**src/rtl/dsp_pkg.sv**
```systemverilog
// dsp_pkg: opmode field positions and post-adder Z-select encodings for dsp_mac_pipe
package dsp_pkg;
   localparam int OP_PRE_SUB  = 0;
   localparam int OP_POST_SUB = 1;
   localparam int OP_ZSEL_LO  = 2;
   localparam int OP_ZSEL_HI  = 3;
   typedef enum logic [1:0] {
      ZSEL_C = 2'b00,
      ZSEL_P = 2'b01,
      ZSEL_0 = 2'b10
   } zsel_t;
endpackage

```
**src/rtl/dsp_pipe_reg.sv**
```systemverilog
// dsp_pipe_reg: clock-enabled pipeline register with asynchronous active-low clear
module dsp_pipe_reg #(
   parameter int W = 1
) (
   input  logic         clk,
   input  logic         rst_n,
   input  logic         ce,
   input  logic [W-1:0] d,
   output logic [W-1:0] q
);
   // load on enabled edges, clear immediately on reset
   always_ff @(posedge clk or negedge rst_n)
      if (!rst_n) q <= '0;
      else if (ce) q <= d;
endmodule

```
**src/rtl/dsp_mac_pipe.sv**
```systemverilog
// dsp_mac_pipe: 4-stage pre-add / multiply / post-add slice, P = A*(D +/- B) +/- Z
module dsp_mac_pipe import dsp_pkg::*; #(
   parameter int A_W    = 18,
   parameter int BD_W   = 18,
   parameter int C_W    = 48,
   parameter int P_W    = 48,
   parameter int SIGNED = 0,
   parameter int SAT    = 0
) (
   input  logic            clk,
   input  logic            rst_n,
   input  logic            ce,
   input  logic            in_valid,
   input  logic [3:0]      opmode,
   input  logic [A_W-1:0]  A,
   input  logic [BD_W-1:0] B,
   input  logic [BD_W-1:0] D,
   input  logic [C_W-1:0]  C,
   output logic            out_valid,
   output logic [P_W-1:0]  P,
   output logic            ovf
);
   localparam int MW = A_W + BD_W + 1;
   localparam bit SX = SIGNED != 0;
   logic [A_W-1:0]  a1, a2;
   logic [BD_W-1:0] b1, d1;
   logic [C_W-1:0]  c1, c2, c3;
   logic [3:0]      op1;
   logic [3:1]      op2, op3;
   logic            v1, v2, v3;
   logic [BD_W:0]   b_x, d_x, pre, pre2;
   logic [MW-1:0]   a_x, pre_x, m_full;
   logic [P_W-1:0]  m_ext, m3, c_x, z, sat_val, p_next;
   logic [P_W:0]    m_w, z_w, sum;
   logic            ovf_next;
   zsel_t           zsel;

   // stage 1: capture operands, opmode and valid
   dsp_pipe_reg #(A_W)  u_a1  (.clk(clk), .rst_n(rst_n), .ce(ce), .d(A),        .q(a1));
   dsp_pipe_reg #(BD_W) u_b1  (.clk(clk), .rst_n(rst_n), .ce(ce), .d(B),        .q(b1));
   dsp_pipe_reg #(BD_W) u_d1  (.clk(clk), .rst_n(rst_n), .ce(ce), .d(D),        .q(d1));
   dsp_pipe_reg #(C_W)  u_c1  (.clk(clk), .rst_n(rst_n), .ce(ce), .d(C),        .q(c1));
   dsp_pipe_reg #(4)    u_op1 (.clk(clk), .rst_n(rst_n), .ce(ce), .d(opmode),   .q(op1));
   dsp_pipe_reg #(1)    u_v1  (.clk(clk), .rst_n(rst_n), .ce(ce), .d(in_valid), .q(v1));

   // pre-adder keeps the carry/borrow bit so the multiplier sees the exact D +/- B
   always_comb begin
      b_x = {SX & b1[BD_W-1], b1};
      d_x = {SX & d1[BD_W-1], d1};
      pre = op1[OP_PRE_SUB] ? d_x - b_x : d_x + b_x;
   end

   // stage 2: pre-add result; A, C and the remaining opmode bits ride along
   dsp_pipe_reg #(BD_W+1) u_pre2 (.clk(clk), .rst_n(rst_n), .ce(ce), .d(pre),      .q(pre2));
   dsp_pipe_reg #(A_W)    u_a2   (.clk(clk), .rst_n(rst_n), .ce(ce), .d(a1),       .q(a2));
   dsp_pipe_reg #(C_W)    u_c2   (.clk(clk), .rst_n(rst_n), .ce(ce), .d(c1),       .q(c2));
   dsp_pipe_reg #(3)      u_op2  (.clk(clk), .rst_n(rst_n), .ce(ce), .d(op1[3:1]), .q(op2));
   dsp_pipe_reg #(1)      u_v2   (.clk(clk), .rst_n(rst_n), .ce(ce), .d(v1),       .q(v2));

   // full-width product; operands extended to MW so the low MW bits are exact in either mode
   always_comb begin
      a_x    = {{(MW-A_W){SX & a2[A_W-1]}}, a2};
      pre_x  = {{(MW-BD_W-1){SX & pre2[BD_W]}}, pre2};
      m_full = a_x * pre_x;
   end

   if (P_W > MW) begin : g_m_ext
      assign m_ext = {{(P_W-MW){SX & m_full[MW-1]}}, m_full};
   end else begin : g_m_trunc
      assign m_ext = m_full[P_W-1:0];
   end

   // stage 3: product; C delayed again so it meets its own product at the post-adder
   dsp_pipe_reg #(P_W) u_m3  (.clk(clk), .rst_n(rst_n), .ce(ce), .d(m_ext), .q(m3));
   dsp_pipe_reg #(C_W) u_c3  (.clk(clk), .rst_n(rst_n), .ce(ce), .d(c2),    .q(c3));
   dsp_pipe_reg #(3)   u_op3 (.clk(clk), .rst_n(rst_n), .ce(ce), .d(op2),   .q(op3));
   dsp_pipe_reg #(1)   u_v3  (.clk(clk), .rst_n(rst_n), .ce(ce), .d(v2),    .q(v3));

   if (P_W > C_W) begin : g_c_ext
      assign c_x = {{(P_W-C_W){SX & c3[C_W-1]}}, c3};
   end else begin : g_c_same
      assign c_x = c3;
   end

   // post-adder in P_W+1 bits; the extra bit gives carry/borrow or the true sign for saturation
   always_comb begin
      zsel     = zsel_t'(op3[OP_ZSEL_HI:OP_ZSEL_LO]);
      z        = zsel == ZSEL_C ? c_x : zsel == ZSEL_P ? P : '0;
      m_w      = {SX & m3[P_W-1], m3};
      z_w      = {SX & z[P_W-1], z};
      sum      = op3[OP_POST_SUB] ? m_w - z_w : m_w + z_w;
      ovf_next = SX ? sum[P_W] ^ sum[P_W-1] : sum[P_W];
      sat_val  = SX ? {sum[P_W], {(P_W-1){~sum[P_W]}}} : {P_W{~op3[OP_POST_SUB]}};
      p_next   = (SAT != 0 && ovf_next) ? sat_val : sum[P_W-1:0];
   end

   // stage 4: P and ovf load only for valid beats so bubbles leave an accumulation intact
   dsp_pipe_reg #(P_W+1) u_p  (.clk(clk), .rst_n(rst_n), .ce(ce & v3), .d({ovf_next, p_next}), .q({ovf, P}));
   dsp_pipe_reg #(1)     u_ov (.clk(clk), .rst_n(rst_n), .ce(ce),      .d(v3),                 .q(out_valid));
endmodule

```
**config.mk**
```make
export PLATFORM = asap7
export DESIGN_NAME = dsp_mac_pipe
export DESIGN_NICKNAME = d
export VERILOG_FILES = /design/src/rtl/dsp_pkg.sv /design/src/rtl/dsp_pipe_reg.sv /design/src/rtl/dsp_mac_pipe.sv
export SDC_FILE = /design/constraint.sdc
export NUM_CORES = 1
export LEC_CHECK = 0
export ABC_CLOCK_PERIOD_IN_PS = 2370
export BUFFER_PORTS_ARGS = -buffer_cell BUFx2_ASAP7_75t_R
export CAP_MARGIN = 20
export CORE_ASPECT_RATIO = 1.75
export CORE_UTILIZATION = 68
export CORNER = TC
export CTS_CLUSTER_SIZE = 25
export DETAILED_ROUTE_END_ITERATION = 8
export HOLD_SLACK_MARGIN = 15.0
export PLACE_DENSITY = 0.91
export SYNTH_ARGS = -nofsm -noshare
export SYNTH_HDL_FRONTEND = slang
export SYNTH_SLANG_ARGS = --single-unit
```
**constraint.sdc**
```tcl
# times in ps, capacitances in fF
create_clock -name clk -period 2370 [get_ports clk]
set_input_delay 355.5 -clock clk [delete_from_list [all_inputs] [get_ports clk]]
set_output_delay 355.5 -clock clk [all_outputs]
set_load 3 [all_outputs]
```
==> metrics.txt, run 1 <==
# TYPE chip_impl_metric gauge
chip_impl_info{name="outcome",value="finished with violations"} 1
chip_impl_info{name="violations_in_the_final_reports",value="slew limit"} 1
chip_impl_info{name="tritoncts",value="done"} 1
chip_impl_metric{name="drt_first_pass_iters",unit=""} 6
chip_impl_metric{name="final.fill_count",unit=""} 3168
chip_impl_metric{name="post_synth.cell_area_avg",unit="um2"} 0.128
chip_impl_metric{name="htree_levels",unit=""} 1
chip_impl_info{name="post_synth_most_frequent_cells",value="593 x INVx1_ASAP7_75t_R, 482 x NOR2x1_ASAP7_75t_R, 335 x DFFASRHQNx1_ASAP7_75t_R, 274 x FAx1_ASAP7_75t_R, 226 x AO21x1_ASAP7_75t_R"} 1
chip_impl_metric{name="max_stage_delay",unit="ps"} 163
chip_impl_metric{name="design.portCount",unit=""} 160
chip_impl_metric{name="grt_pass1_wl",unit="mm"} 14.6
chip_impl_metric{name="whs_path_depth",unit=""} 1
chip_impl_metric{name="post_route_cells_drive_above_1_share",unit="%"} 28.6
chip_impl_metric{name="finish.net_count",unit=""} 4292
chip_impl_metric{name="gpl.final_weighted_congestion",unit=""} 0.607
chip_impl_metric{name="post_drt_wl_per_cell",unit="um"} 2.21
chip_impl_metric{name="via_per_inst",unit=""} 7.23
chip_impl_metric{name="grt_overflow_total",unit=""} 0
chip_impl_info{name="yosys.cell_count.top_type",value="INVx1_ASAP7_75t_R"} 1
chip_impl_metric{name="drc",unit=""} 0
chip_impl_metric{name="crit_path_max_fanout",unit=""} 21
chip_impl_metric{name="drt_iter0_markers",unit=""} 827
chip_impl_metric{name="timing.critical_path.arrival",unit="ps"} 1187
chip_impl_metric{name="chipHeight",unit="um"} 36.2
chip_impl_metric{name="setup-violations-final",unit=""} 0
chip_impl_metric{name="clock_latency",unit="ps"} 97
chip_impl_info{name="critPathLaunchType",value="flip-flop"} 1
chip_impl_metric{name="yosys_warnings",unit=""} 1
chip_impl_metric{name="setup-tns-final",unit="ps"} 0
chip_impl_metric{name="diodes",unit=""} 0
chip_impl_metric{name="max-cap-violations",unit=""} 0
chip_impl_metric{name="combined_area_of_the_multi_input_logic_cells",unit="um2"} 287
chip_impl_metric{name="synthCells",unit=""} 3563
chip_impl_metric{name="seq_area",unit="um2"} 127
chip_impl_metric{name="postCtsSetupBuffers",unit=""} 0
chip_impl_metric{name="synth_seq_cells",unit=""} 335
chip_impl_info{name="synth_flop_cell",value="DFFASRHQNx1_ASAP7_75t_R"} 1
chip_impl_metric{name="post-synth-top-area-fraction",unit="%"} 27.9
chip_impl_info{name="slowest_stage",value="DFFASRHQNx1_ASAP7_75t_R"} 1
chip_impl_metric{name="fmax",unit="MHz"} 896
chip_impl_metric{name="die-width",unit="um"} 21.6
chip_impl_info{name="cp-end-kind",value="flip-flop"} 1
chip_impl_metric{name="synth_area",unit="um2"} 456
chip_impl_info{name="post_synth_main_area_contributors",value="DFFASRHQNx1_ASAP7_75t_R 28%, FAx1_ASAP7_75t_R 12%, NOR2x1_ASAP7_75t_R 9.3%"} 1
chip_impl_metric{name="resized_gates_after_cts",unit=""} 0
chip_impl_info{name="criticalPathCategory",value="reg -> reg"} 1
chip_impl_metric{name="first_global_vias",unit=""} 29600
chip_impl_metric{name="library_cells_used_by_synthesis",unit=""} 45
chip_impl_metric{name="cts-buffers-inserted",unit=""} 18
chip_impl_metric{name="worst-r2r-cell-count",unit=""} 25
chip_impl_metric{name="synthArstFlopShare",unit="%"} 100
chip_impl_metric{name="area_growth",unit="%"} 6.25
chip_impl_metric{name="ys_seq_area_share",unit="%"} 27.9
chip_impl_info{name="min_delay_worst_type",value="reg -> reg"} 1
chip_impl_metric{name="period_needed",unit="ps"} 1116
chip_impl_metric{name="vias",unit=""} 30200
chip_impl_metric{name="ctsHoldBuffers",unit=""} 0
chip_impl_metric{name="slew_headroom",unit="%"} -21.1
chip_impl_info{name="root_buffer",value="BUFx8_ASAP7_75t_R"} 1
chip_impl_metric{name="grt_max_degree",unit=""} 151
chip_impl_metric{name="post-dp-hpwl",unit="mm"} 7.38
chip_impl_metric{name="cp.required",unit="ps"} 2441
chip_impl_metric{name="design.die.area",unit="um2"} 782
chip_impl_metric{name="port-buffer-count",unit=""} 159
chip_impl_metric{name="core",unit="um2"} 663
chip_impl_metric{name="clock-skew-final",unit="ps"} 13.2
chip_impl_info{name="critical-path-top-cell-by-count",value="FAx1_ASAP7_75t_R"} 1
chip_impl_metric{name="core.rowCount",unit=""} 126
chip_impl_metric{name="clkSinkCount",unit=""} 335
chip_impl_metric{name="drtAntennaViolNets",unit=""} 0
chip_impl_metric{name="tightestPinTransition",unit="ps"} 387
chip_impl_info{name="synth_largest_area_cell",value="DFFASRHQNx1_ASAP7_75t_R"} 1
chip_impl_info{name="grt_setup_unrepaired",value="false"} 1
chip_impl_metric{name="clkSlewWorstSetupHoldPaths",unit="ps"} 19
chip_impl_metric{name="global_routing_usage_summed_across_all_routing_layers",unit="%"} 14.4
chip_impl_metric{name="hold_viol",unit=""} 0
chip_impl_metric{name="final_min_period_over_clock_period",unit="%"} 47.1
chip_impl_metric{name="start_util",unit="%"} 68.7
chip_impl_metric{name="reg2reg_slack",unit="ps"} 1254
chip_impl_metric{name="maxSlewViolCount",unit=""} 65
chip_impl_metric{name="routed_wl",unit="mm"} 9.21
chip_impl_metric{name="clockBufferDepth",unit=""} 3
==> placed cells by master (no fill, tap or decap), types with 4 or more instances in the layout <==
cell	netlist	layout
AO22x1_ASAP7_75t_R	14	14
INVx1_ASAP7_75t_R	593	592
OR4x1_ASAP7_75t_R	39	39
BUFx8_ASAP7_75t_R	0	6
OA22x2_ASAP7_75t_R	4	4
OA31x2_ASAP7_75t_R	16	16
AO221x1_ASAP7_75t_R	13	13
AOI211x1_ASAP7_75t_R	21	21
BUFx16f_ASAP7_75t_R	0	15
FAx1_ASAP7_75t_R	274	274
NOR2x1_ASAP7_75t_R	482	482
TIEHIx1_ASAP7_75t_R	1	335
NOR3x1_ASAP7_75t_R	9	9
OA211x2_ASAP7_75t_R	78	78
OAI21x1_ASAP7_75t_R	22	22
DFFASRHQNx1_ASAP7_75t_R	335	335
MAJx2_ASAP7_75t_R	63	63
AND4x1_ASAP7_75t_R	12	12
BUFx2_ASAP7_75t_R	187	158
AO211x2_ASAP7_75t_R	20	20
NAND3x1_ASAP7_75t_R	14	14
OR5x1_ASAP7_75t_R	9	9
AO21x1_ASAP7_75t_R	226	226
AO31x2_ASAP7_75t_R	6	6
OR3x1_ASAP7_75t_R	64	64
OR2x2_ASAP7_75t_R	100	100
XOR2x2_ASAP7_75t_R	96	96
AND2x2_ASAP7_75t_R	159	159
OA21x2_ASAP7_75t_R	181	181
AND3x1_ASAP7_75t_R	50	50
NAND2x1_ASAP7_75t_R	222	222
BUFx3_ASAP7_75t_R	4	26
AOI21x1_ASAP7_75t_R	50	50
XNOR2x2_ASAP7_75t_R	173	173
AND5x1_ASAP7_75t_R	4	4
==> state kept, by name, summed over array words and instances (netlist names) <==
register	count
u_d1.q	18
u_ov.q	1
u_pre2.q	19
u_b1.q	18
u_v3.q	1
u_c3.q	48
u_op3.q	3
u_a2.q	18
u_c1.q	48
u_op1.q	4
u_c2.q	48
u_p.q	49
u_op2.q	3
u_v1.q	1
u_m3.q	37
u_v2.q	1
u_a1.q	18
==> layout make-up <==
cell class | instances | area share [%]
well taps | 252 | 1.52
inverters | 595 | 5.41
repair buffers | 188 | 3.01
flip-flops and latches | 335 | 26.2
clock inverters | 7 | 0.274
multi-input cells | 2435 | 59.4
tie cells | 335 | 3.03
clock buffers | 21 | 1.20
==> metrics by stage <==
step | instance area (um2) | setup WS [ps] | cells | hold slack, ps | util, %
after CTS | 484 | 1261 | 4168 | 57.4 | 73.0
final | 484 | 1254 | 4168 | 57.3 | 73.0
after detailed placement | 477 | 1270 | 4140 | 58.0 | 72.0
after global routing | 484 | 1219 | 4168 | 59.3 | 73.0
after floorplan | 470 | 1378 | 3897 | 55.1 | -
after global placement | 477 | 1293 | 4140 | 57.2 | 72.0
==> path summary, 6_finish.rpt <==
path / from / end
worst max-delay path: u_a2.q[9]$_DFFE_PN0P_ / u_m3.q[31]$_DFFE_PN0P_
worst min-delay path: u_p.q[33]$_DFFE_PN0P_ / u_p.q[33]$_DFFE_PN0P_
worst max register to register: u_a2.q[9]$_DFFE_PN0P_ / u_m3.q[31]$_DFFE_PN0P_
worst min register to register: u_p.q[33]$_DFFE_PN0P_ / u_p.q[33]$_DFFE_PN0P_
max in group asynchronous: rst_n / u_p.q[20]$_DFFE_PN0P_
min in group asynchronous: rst_n / u_b1.q[1]$_DFFE_PN0P_
==> logic make-up after synthesis <==
logic type / count (synthesis) / share of synthesized area, %
fa+ha+maj: 337 / 14.1
compound gates: 664 / 16.5
xor+xnor: 269 / 9.46
other cells: 1 / 0.00960
simple gates: 1165 / 23.0
buf+inv: 792 / 9.07
flops: 335 / 27.9
==> per-layer routing <==
layer / GRT usage (%) / wire length [um] / vias to the layer above
M1: - / - / 10900
M7: 0 / 0 / -
M2: 26.1 / 2370 / 17200
M6: 0 / 0 / 0
M3: 36.6 / 5600 / 1789
M4: 1.67 / 782 / 242
M5: 4.62 / 461 / 0
==> worst max-delay path: cells and delay by family (launching register included) <==
kind                       cells  cell delay [ps]
xor gates and xnor gates       1               28
adders and majority gates      8              436
and+or+nand+nor                5              180
buffers and inverters          5              103
AOI/OAI and AO/OA              6              178
DFF                            1              163
Power of run 1 is left out: the tool's default activity adds up to more than one toggle a clock period on the data nets, which glitch-free logic cannot reach.
==> run 2, diff against run 1 <==
Settings changed: ABC_CLOCK_PERIOD_IN_PS 2370 to 1131, CORE_UTILIZATION 68 to 63, PLACE_DENSITY 0.91 to 0.85.
Clock period 2370 ps to 1131 ps, I/O delays scaled along.
==> metrics.txt, run 2 (synthesis gave the netlist of run 1 again) <==
# TYPE chip_impl_metric gauge
chip_impl_metric{name="final_min_period_over_clock_period",unit="%"} 93.1
chip_impl_metric{name="port-buffer-count",unit=""} 159
chip_impl_metric{name="clockBufferDepth",unit=""} 3
chip_impl_metric{name="postCtsSetupBuffers",unit=""} 0
chip_impl_metric{name="crit_path_max_fanout",unit=""} 11
chip_impl_metric{name="via_per_inst",unit=""} 7.19
chip_impl_metric{name="slew_headroom",unit="%"} -12.3
chip_impl_info{name="tritoncts",value="done"} 1
chip_impl_info{name="dr.max_layer_used",value="M5"} 1
chip_impl_metric{name="first_global_vias",unit=""} 29300
chip_impl_metric{name="drt_iter0_markers",unit=""} 808
chip_impl_info{name="criticalPathCategory",value="reg -> reg"} 1
chip_impl_metric{name="reg2reg_slack",unit="ps"} 78
chip_impl_metric{name="post_drt_wl_per_cell",unit="um"} 2.22
chip_impl_metric{name="diodes",unit=""} 0
chip_impl_metric{name="setup-violations-final",unit=""} 0
chip_impl_metric{name="m2_length",unit="mm"} 2.61
chip_impl_metric{name="period_needed",unit="ps"} 1053
chip_impl_metric{name="clock_latency",unit="ps"} 98
chip_impl_info{name="grt_setup_unrepaired",value="false"} 1
chip_impl_info{name="critPathLaunchType",value="flip-flop"} 1
chip_impl_metric{name="design.portCount",unit=""} 160
chip_impl_metric{name="area_growth",unit="%"} 6.87
chip_impl_info{name="root_buffer",value="BUFx8_ASAP7_75t_R"} 1
chip_impl_metric{name="core",unit="um2"} 718
chip_impl_info{name="cp-end-kind",value="flip-flop"} 1
chip_impl_metric{name="chipHeight",unit="um"} 37.6
chip_impl_metric{name="fmax",unit="MHz"} 950
chip_impl_metric{name="dr_wl_m3",unit="mm"} 5.70
chip_impl_info{name="most-common-layout-cells",value="592 x INVx1_ASAP7_75t_R, 482 x NOR2x1_ASAP7_75t_R, 335 x DFFASRHQNx1_ASAP7_75t_R, 335 x TIEHIx1_ASAP7_75t_R, 274 x FAx1_ASAP7_75t_R"} 1
chip_impl_metric{name="global_routing_usage_summed_across_all_routing_layers",unit="%"} 13.6
chip_impl_metric{name="m4WireLength",unit="um"} 675
chip_impl_metric{name="drc",unit=""} 0
chip_impl_metric{name="finish.net_count",unit=""} 4319
chip_impl_metric{name="core.rowCount",unit=""} 131
chip_impl_metric{name="setup-tns-final",unit="ps"} 0
chip_impl_metric{name="cp.required",unit="ps"} 1203
chip_impl_metric{name="grt_overflow_total",unit=""} 0
chip_impl_metric{name="design.die.area",unit="um2"} 839
chip_impl_metric{name="max-cap-violations",unit=""} 0
chip_impl_metric{name="ctsHoldBuffers",unit=""} 0
chip_impl_metric{name="die-width",unit="um"} 22.3
chip_impl_metric{name="worst-r2r-cell-count",unit=""} 23
chip_impl_metric{name="htree_levels",unit=""} 1
chip_impl_metric{name="gpl.final_weighted_congestion",unit=""} 0.623
chip_impl_metric{name="post_route_cells_drive_above_1_share",unit="%"} 29.1
chip_impl_metric{name="cts-buffers-inserted",unit=""} 18
chip_impl_metric{name="vias",unit=""} 30200
chip_impl_metric{name="tightestPinTransition",unit="ps"} 359
chip_impl_metric{name="whs_path_depth",unit=""} 1
chip_impl_info{name="min_delay_worst_type",value="reg -> reg"} 1
chip_impl_metric{name="grt_pass1_wl",unit="mm"} 14.9
chip_impl_metric{name="resized_gates_after_cts",unit=""} 0
chip_impl_metric{name="largest_register_ffs",unit=""} 49
chip_impl_metric{name="hold_viol",unit=""} 0
chip_impl_metric{name="routed_wl",unit="mm"} 9.33
chip_impl_metric{name="post-dp-hpwl",unit="mm"} 7.61
chip_impl_metric{name="clock-skew-final",unit="ps"} 13.4
chip_impl_info{name="mostFrequentLayoutCell",value="INVx1_ASAP7_75t_R"} 1
chip_impl_info{name="outcome",value="finished with violations"} 1
chip_impl_metric{name="drt_first_pass_iters",unit=""} 4
chip_impl_metric{name="grt_max_degree",unit=""} 174
chip_impl_metric{name="clkSinkCount",unit=""} 335
chip_impl_metric{name="maxSlewViolCount",unit=""} 16
chip_impl_metric{name="drtAntennaViolNets",unit=""} 0
chip_impl_metric{name="timing.critical_path.arrival",unit="ps"} 1125
chip_impl_info{name="violations_in_the_final_reports",value="slew limit"} 1
chip_impl_info{name="largest_register",value="u_p.q"} 1
chip_impl_metric{name="start_util",unit="%"} 63.5
chip_impl_metric{name="clkSlewWorstSetupHoldPaths",unit="ps"} 18
## run 2: cell types whose count changed in the layout (fill, tap and decap cells not counted), sizes merged
cell and change:
BUF +30, CKINVDC -1
## run 2: final timing paths
path                                           to                     from
min                         u_p.q[33]$_DFFE_PN0P_    u_p.q[33]$_DFFE_PN0P_
min reg2reg                 u_p.q[33]$_DFFE_PN0P_    u_p.q[33]$_DFFE_PN0P_
max                        u_m3.q[31]$_DFFE_PN0P_  u_pre2.q[3]$_DFFE_PN0P_
max reg2reg                u_m3.q[31]$_DFFE_PN0P_  u_pre2.q[3]$_DFFE_PN0P_
max in group asynchronous    u_p.q[9]$_DFFE_PN0P_                    rst_n
min in group asynchronous   u_b1.q[4]$_DFFE_PN0P_                    rst_n
## run 2: area by class of cell
type	instances	area, um2
clock buffers	24	6.14
inverters	595	26.2
flip-flops and latches	335	127
fillers	3753	231
tie cells	335	14.7
clock inverters	6	0.977
well taps	262	7.64
multi-input cells	2435	287
repair buffers	215	17.1
## run 2: critical path, stage by stage, from the launching register on
cell                     delay (ps)
DFFASRHQNx1_ASAP7_75t_R          97
BUFx3_ASAP7_75t_R                50
OR2x2_ASAP7_75t_R                33
FAx1_ASAP7_75t_R                 69
FAx1_ASAP7_75t_R                 39
INVx1_ASAP7_75t_R                21
FAx1_ASAP7_75t_R                 68
XOR2x2_ASAP7_75t_R               48
FAx1_ASAP7_75t_R                 39
INVx1_ASAP7_75t_R                20
FAx1_ASAP7_75t_R                107
OA22x2_ASAP7_75t_R               55
OR4x1_ASAP7_75t_R                35
OA211x2_ASAP7_75t_R              39
OA211x2_ASAP7_75t_R              40
OR4x1_ASAP7_75t_R                33
OA211x2_ASAP7_75t_R              42
MAJx2_ASAP7_75t_R                31
MAJx2_ASAP7_75t_R                33
OA21x2_ASAP7_75t_R               31
OA21x2_ASAP7_75t_R               27
OA21x2_ASAP7_75t_R               24
XNOR2x2_ASAP7_75t_R              28
AO21x1_ASAP7_75t_R               18
## run 2: per-layer routing
| metal | global-route usage (%) | up-vias |
|---|---|---|
| M1 | - | 11000 |
| M2 | 25.1 | 17400 |
| M3 | 34.7 | 1635 |
| M4 | 1.60 | 201 |
| M5 | 3.61 | 0 |
| M6 | 0 | 0 |
| M7 | 0 | - |
## run 2: metrics by stage
stage	hold slack [ps]	util [%]	cell area, um2	setup slack (ps)	cells
after CTS	57.4	67.8	487	75.6	4207
final	57.2	67.8	487	78.0	4207
after detailed placement	57.9	66.8	480	83.5	4177
after floorplan	55.1	-	470	139	3897
after global placement	57.4	66.8	480	96.5	4177
after global routing	59.2	67.8	487	32.1	4207
Power of run 2 is left out for the same reason.
==> run 3, diff against run 2 <==
Settings changed: GPL_TIMING_DRIVEN set to 0.
==> metrics.txt, run 3 (synthesis gave the netlist of run 1 again) <==
# TYPE chip_impl_metric gauge
chip_impl_metric{name="tightestPinTransition",unit="ps"} 188
chip_impl_metric{name="max-cap-violations",unit=""} 0
chip_impl_info{name="most-common-layout-cells",value="593 x INVx1_ASAP7_75t_R, 482 x NOR2x1_ASAP7_75t_R, 344 x BUFx2_ASAP7_75t_R"} 1
chip_impl_metric{name="period_needed",unit="ps"} 1091
chip_impl_metric{name="clkSlewWorstSetupHoldPaths",unit="ps"} 18
chip_impl_metric{name="routed_wl",unit="mm"} 10.8
chip_impl_metric{name="seq_area",unit="um2"} 127
chip_impl_metric{name="post-dp-hpwl",unit="mm"} 9.05
chip_impl_metric{name="drc",unit=""} 0
chip_impl_info{name="cp-end-kind",value="flip-flop"} 1
chip_impl_metric{name="clock-skew-final",unit="ps"} 13.7
chip_impl_metric{name="chipHeight",unit="um"} 37.6
chip_impl_metric{name="setup-tns-final",unit="ps"} 0
chip_impl_metric{name="start_util",unit="%"} 63.5
chip_impl_info{name="largest_register",value="u_p.q"} 1
chip_impl_metric{name="die-width",unit="um"} 22.3
chip_impl_metric{name="combined_area_of_the_multi_input_logic_cells",unit="um2"} 287
chip_impl_metric{name="area_growth",unit="%"} 9.50
chip_impl_metric{name="grt_max_degree",unit=""} 107
chip_impl_info{name="root_buffer",value="BUFx8_ASAP7_75t_R"} 1
chip_impl_metric{name="via_per_inst",unit=""} 7.26
chip_impl_metric{name="clock_latency",unit="ps"} 97
chip_impl_metric{name="design.portCount",unit=""} 160
chip_impl_info{name="tritoncts",value="done"} 1
chip_impl_info{name="criticalPathCategory",value="reg -> reg"} 1
chip_impl_info{name="outcome",value="complete, no violations"} 1
chip_impl_metric{name="core.rowCount",unit=""} 131
chip_impl_metric{name="final.fill_count",unit=""} 3684
chip_impl_metric{name="post_route_cells_drive_above_1_share",unit="%"} 31.7
chip_impl_metric{name="post_drt_wl_per_cell",unit="um"} 2.47
chip_impl_metric{name="maxSlewViolCount",unit=""} 0
chip_impl_metric{name="drt_iter0_markers",unit=""} 700
chip_impl_info{name="critical-path-top-cell-by-count",value="INVx1_ASAP7_75t_R"} 1
chip_impl_metric{name="crit_path_max_fanout",unit=""} 10
chip_impl_metric{name="slew_headroom",unit="%"} 41.3
chip_impl_metric{name="setup-violations-final",unit=""} 0
chip_impl_metric{name="htree_levels",unit=""} 1
chip_impl_metric{name="resized_gates_after_cts",unit=""} 0
chip_impl_metric{name="fmax",unit="MHz"} 917
chip_impl_metric{name="timing.critical_path.arrival",unit="ps"} 1159
chip_impl_metric{name="clkSinkCount",unit=""} 335
chip_impl_metric{name="drt_first_pass_iters",unit=""} 4
chip_impl_metric{name="diodes",unit=""} 0
chip_impl_metric{name="core",unit="um2"} 718
chip_impl_metric{name="vias",unit=""} 31700
chip_impl_info{name="grt_setup_unrepaired",value="false"} 1
chip_impl_metric{name="design.die.area",unit="um2"} 839
chip_impl_metric{name="gpl.final_weighted_congestion",unit=""} 0.683
chip_impl_metric{name="port-buffer-count",unit=""} 158
chip_impl_metric{name="clockBufferDepth",unit=""} 3
chip_impl_metric{name="grt_pass1_wl",unit="mm"} 16.4
chip_impl_metric{name="cp.required",unit="ps"} 1199
chip_impl_metric{name="first_global_vias",unit=""} 30800
chip_impl_metric{name="grt_overflow_total",unit=""} 0
chip_impl_info{name="mostFrequentLayoutCell",value="INVx1_ASAP7_75t_R"} 1
chip_impl_metric{name="max_stage_delay",unit="ps"} 65
chip_impl_metric{name="drtAntennaViolNets",unit=""} 0
chip_impl_info{name="slowest_stage",value="DFFASRHQNx1_ASAP7_75t_R"} 1
chip_impl_metric{name="finish.net_count",unit=""} 4471
chip_impl_info{name="critPathLaunchType",value="flip-flop"} 1
chip_impl_info{name="min_delay_worst_type",value="reg -> reg"} 1
chip_impl_metric{name="hold_viol",unit=""} 0
chip_impl_metric{name="global_routing_usage_summed_across_all_routing_layers",unit="%"} 15.5
chip_impl_metric{name="largest_register_ffs",unit=""} 49
chip_impl_metric{name="cts-buffers-inserted",unit=""} 19
chip_impl_metric{name="final_min_period_over_clock_period",unit="%"} 96.5
-- run 3: repair_timing --
item                                    4_1_cts  5_1_grt
setup buffers                                 0        8
hold buffers                                  0        0
hold endpoints to repair                      0        0
endpoints found under the setup margin        0        5
-- run 3: worst max-delay path: cells and delay by family (launching register included) --
family | cells | cell delay (ps)
and+or+nand+nor | 8 | 266
xor gates and xnor gates | 3 | 108
AOI/OAI and AO/OA | 7 | 232
DFF | 1 | 65
buffers and inverters | 7 | 205
adders and majority gates | 5 | 176
-- run 3: worst paths after layout --
check | depth (start not counted) | slack (ps) | to | from
setup / recovery | 30 | 40 | u_m3.q[34]$_DFFE_PN0P_ | u_pre2.q[0]$_DFFE_PN0P_
hold / removal | 1 | 57 | u_p.q[33]$_DFFE_PN0P_ | u_p.q[33]$_DFFE_PN0P_
setup reg to reg | 30 | 40 | u_m3.q[34]$_DFFE_PN0P_ | u_pre2.q[0]$_DFFE_PN0P_
hold reg to reg | 1 | 57 | u_p.q[33]$_DFFE_PN0P_ | u_p.q[33]$_DFFE_PN0P_
max in group asynchronous | 2 | 885 | u_p.q[14]$_DFFE_PN0P_ | rst_n
min in group asynchronous | 1 | 72 | u_b1.q[3]$_DFFE_PN0P_ | rst_n
-- run 3: metal layers --
layer  wire length (um)  vias up  part of all wire [%]  global-route usage, %
M5                  733        0                   6.8                   6.58
M3                 6360     2005                    59                   38.9
M7                    0        -                     0                      0
M1                    -    11300                     -                      -
M4                 1040      330                   9.7                   2.02
M2                 2620    18100                    24                   27.0
M6                    0        0                     0                      0
-- run 3: layout make-up --
cell class	instances	share of cell area [%]
Inverter	595	5.24
Clock inverter	8	0.164
Tap cell	262	1.53
Multi-Input combinational cell	2435	57.6
Sequential cell	335	25.4
Timing Repair Buffer	169	2.73
Buffer	197	3.05
Clock buffer	24	1.32
Tie cell	335	2.94
-- run 3: per-stage QoR --
step                hold WS, ps  instances  setup WS (ps)  area, um2  utilization, %
floorplan                  55.1       3897            139        470               -
global placement           56.7       4317           34.3        490            68.2
detailed placement         57.8       4320           17.8        491            68.4
CTS                        57.2       4352           12.6        498            69.4
global route               57.9       4360           3.00        499            69.5
finish                     56.6       4360           40.0        499            69.5
Power of run 3 is left out for the same reason.
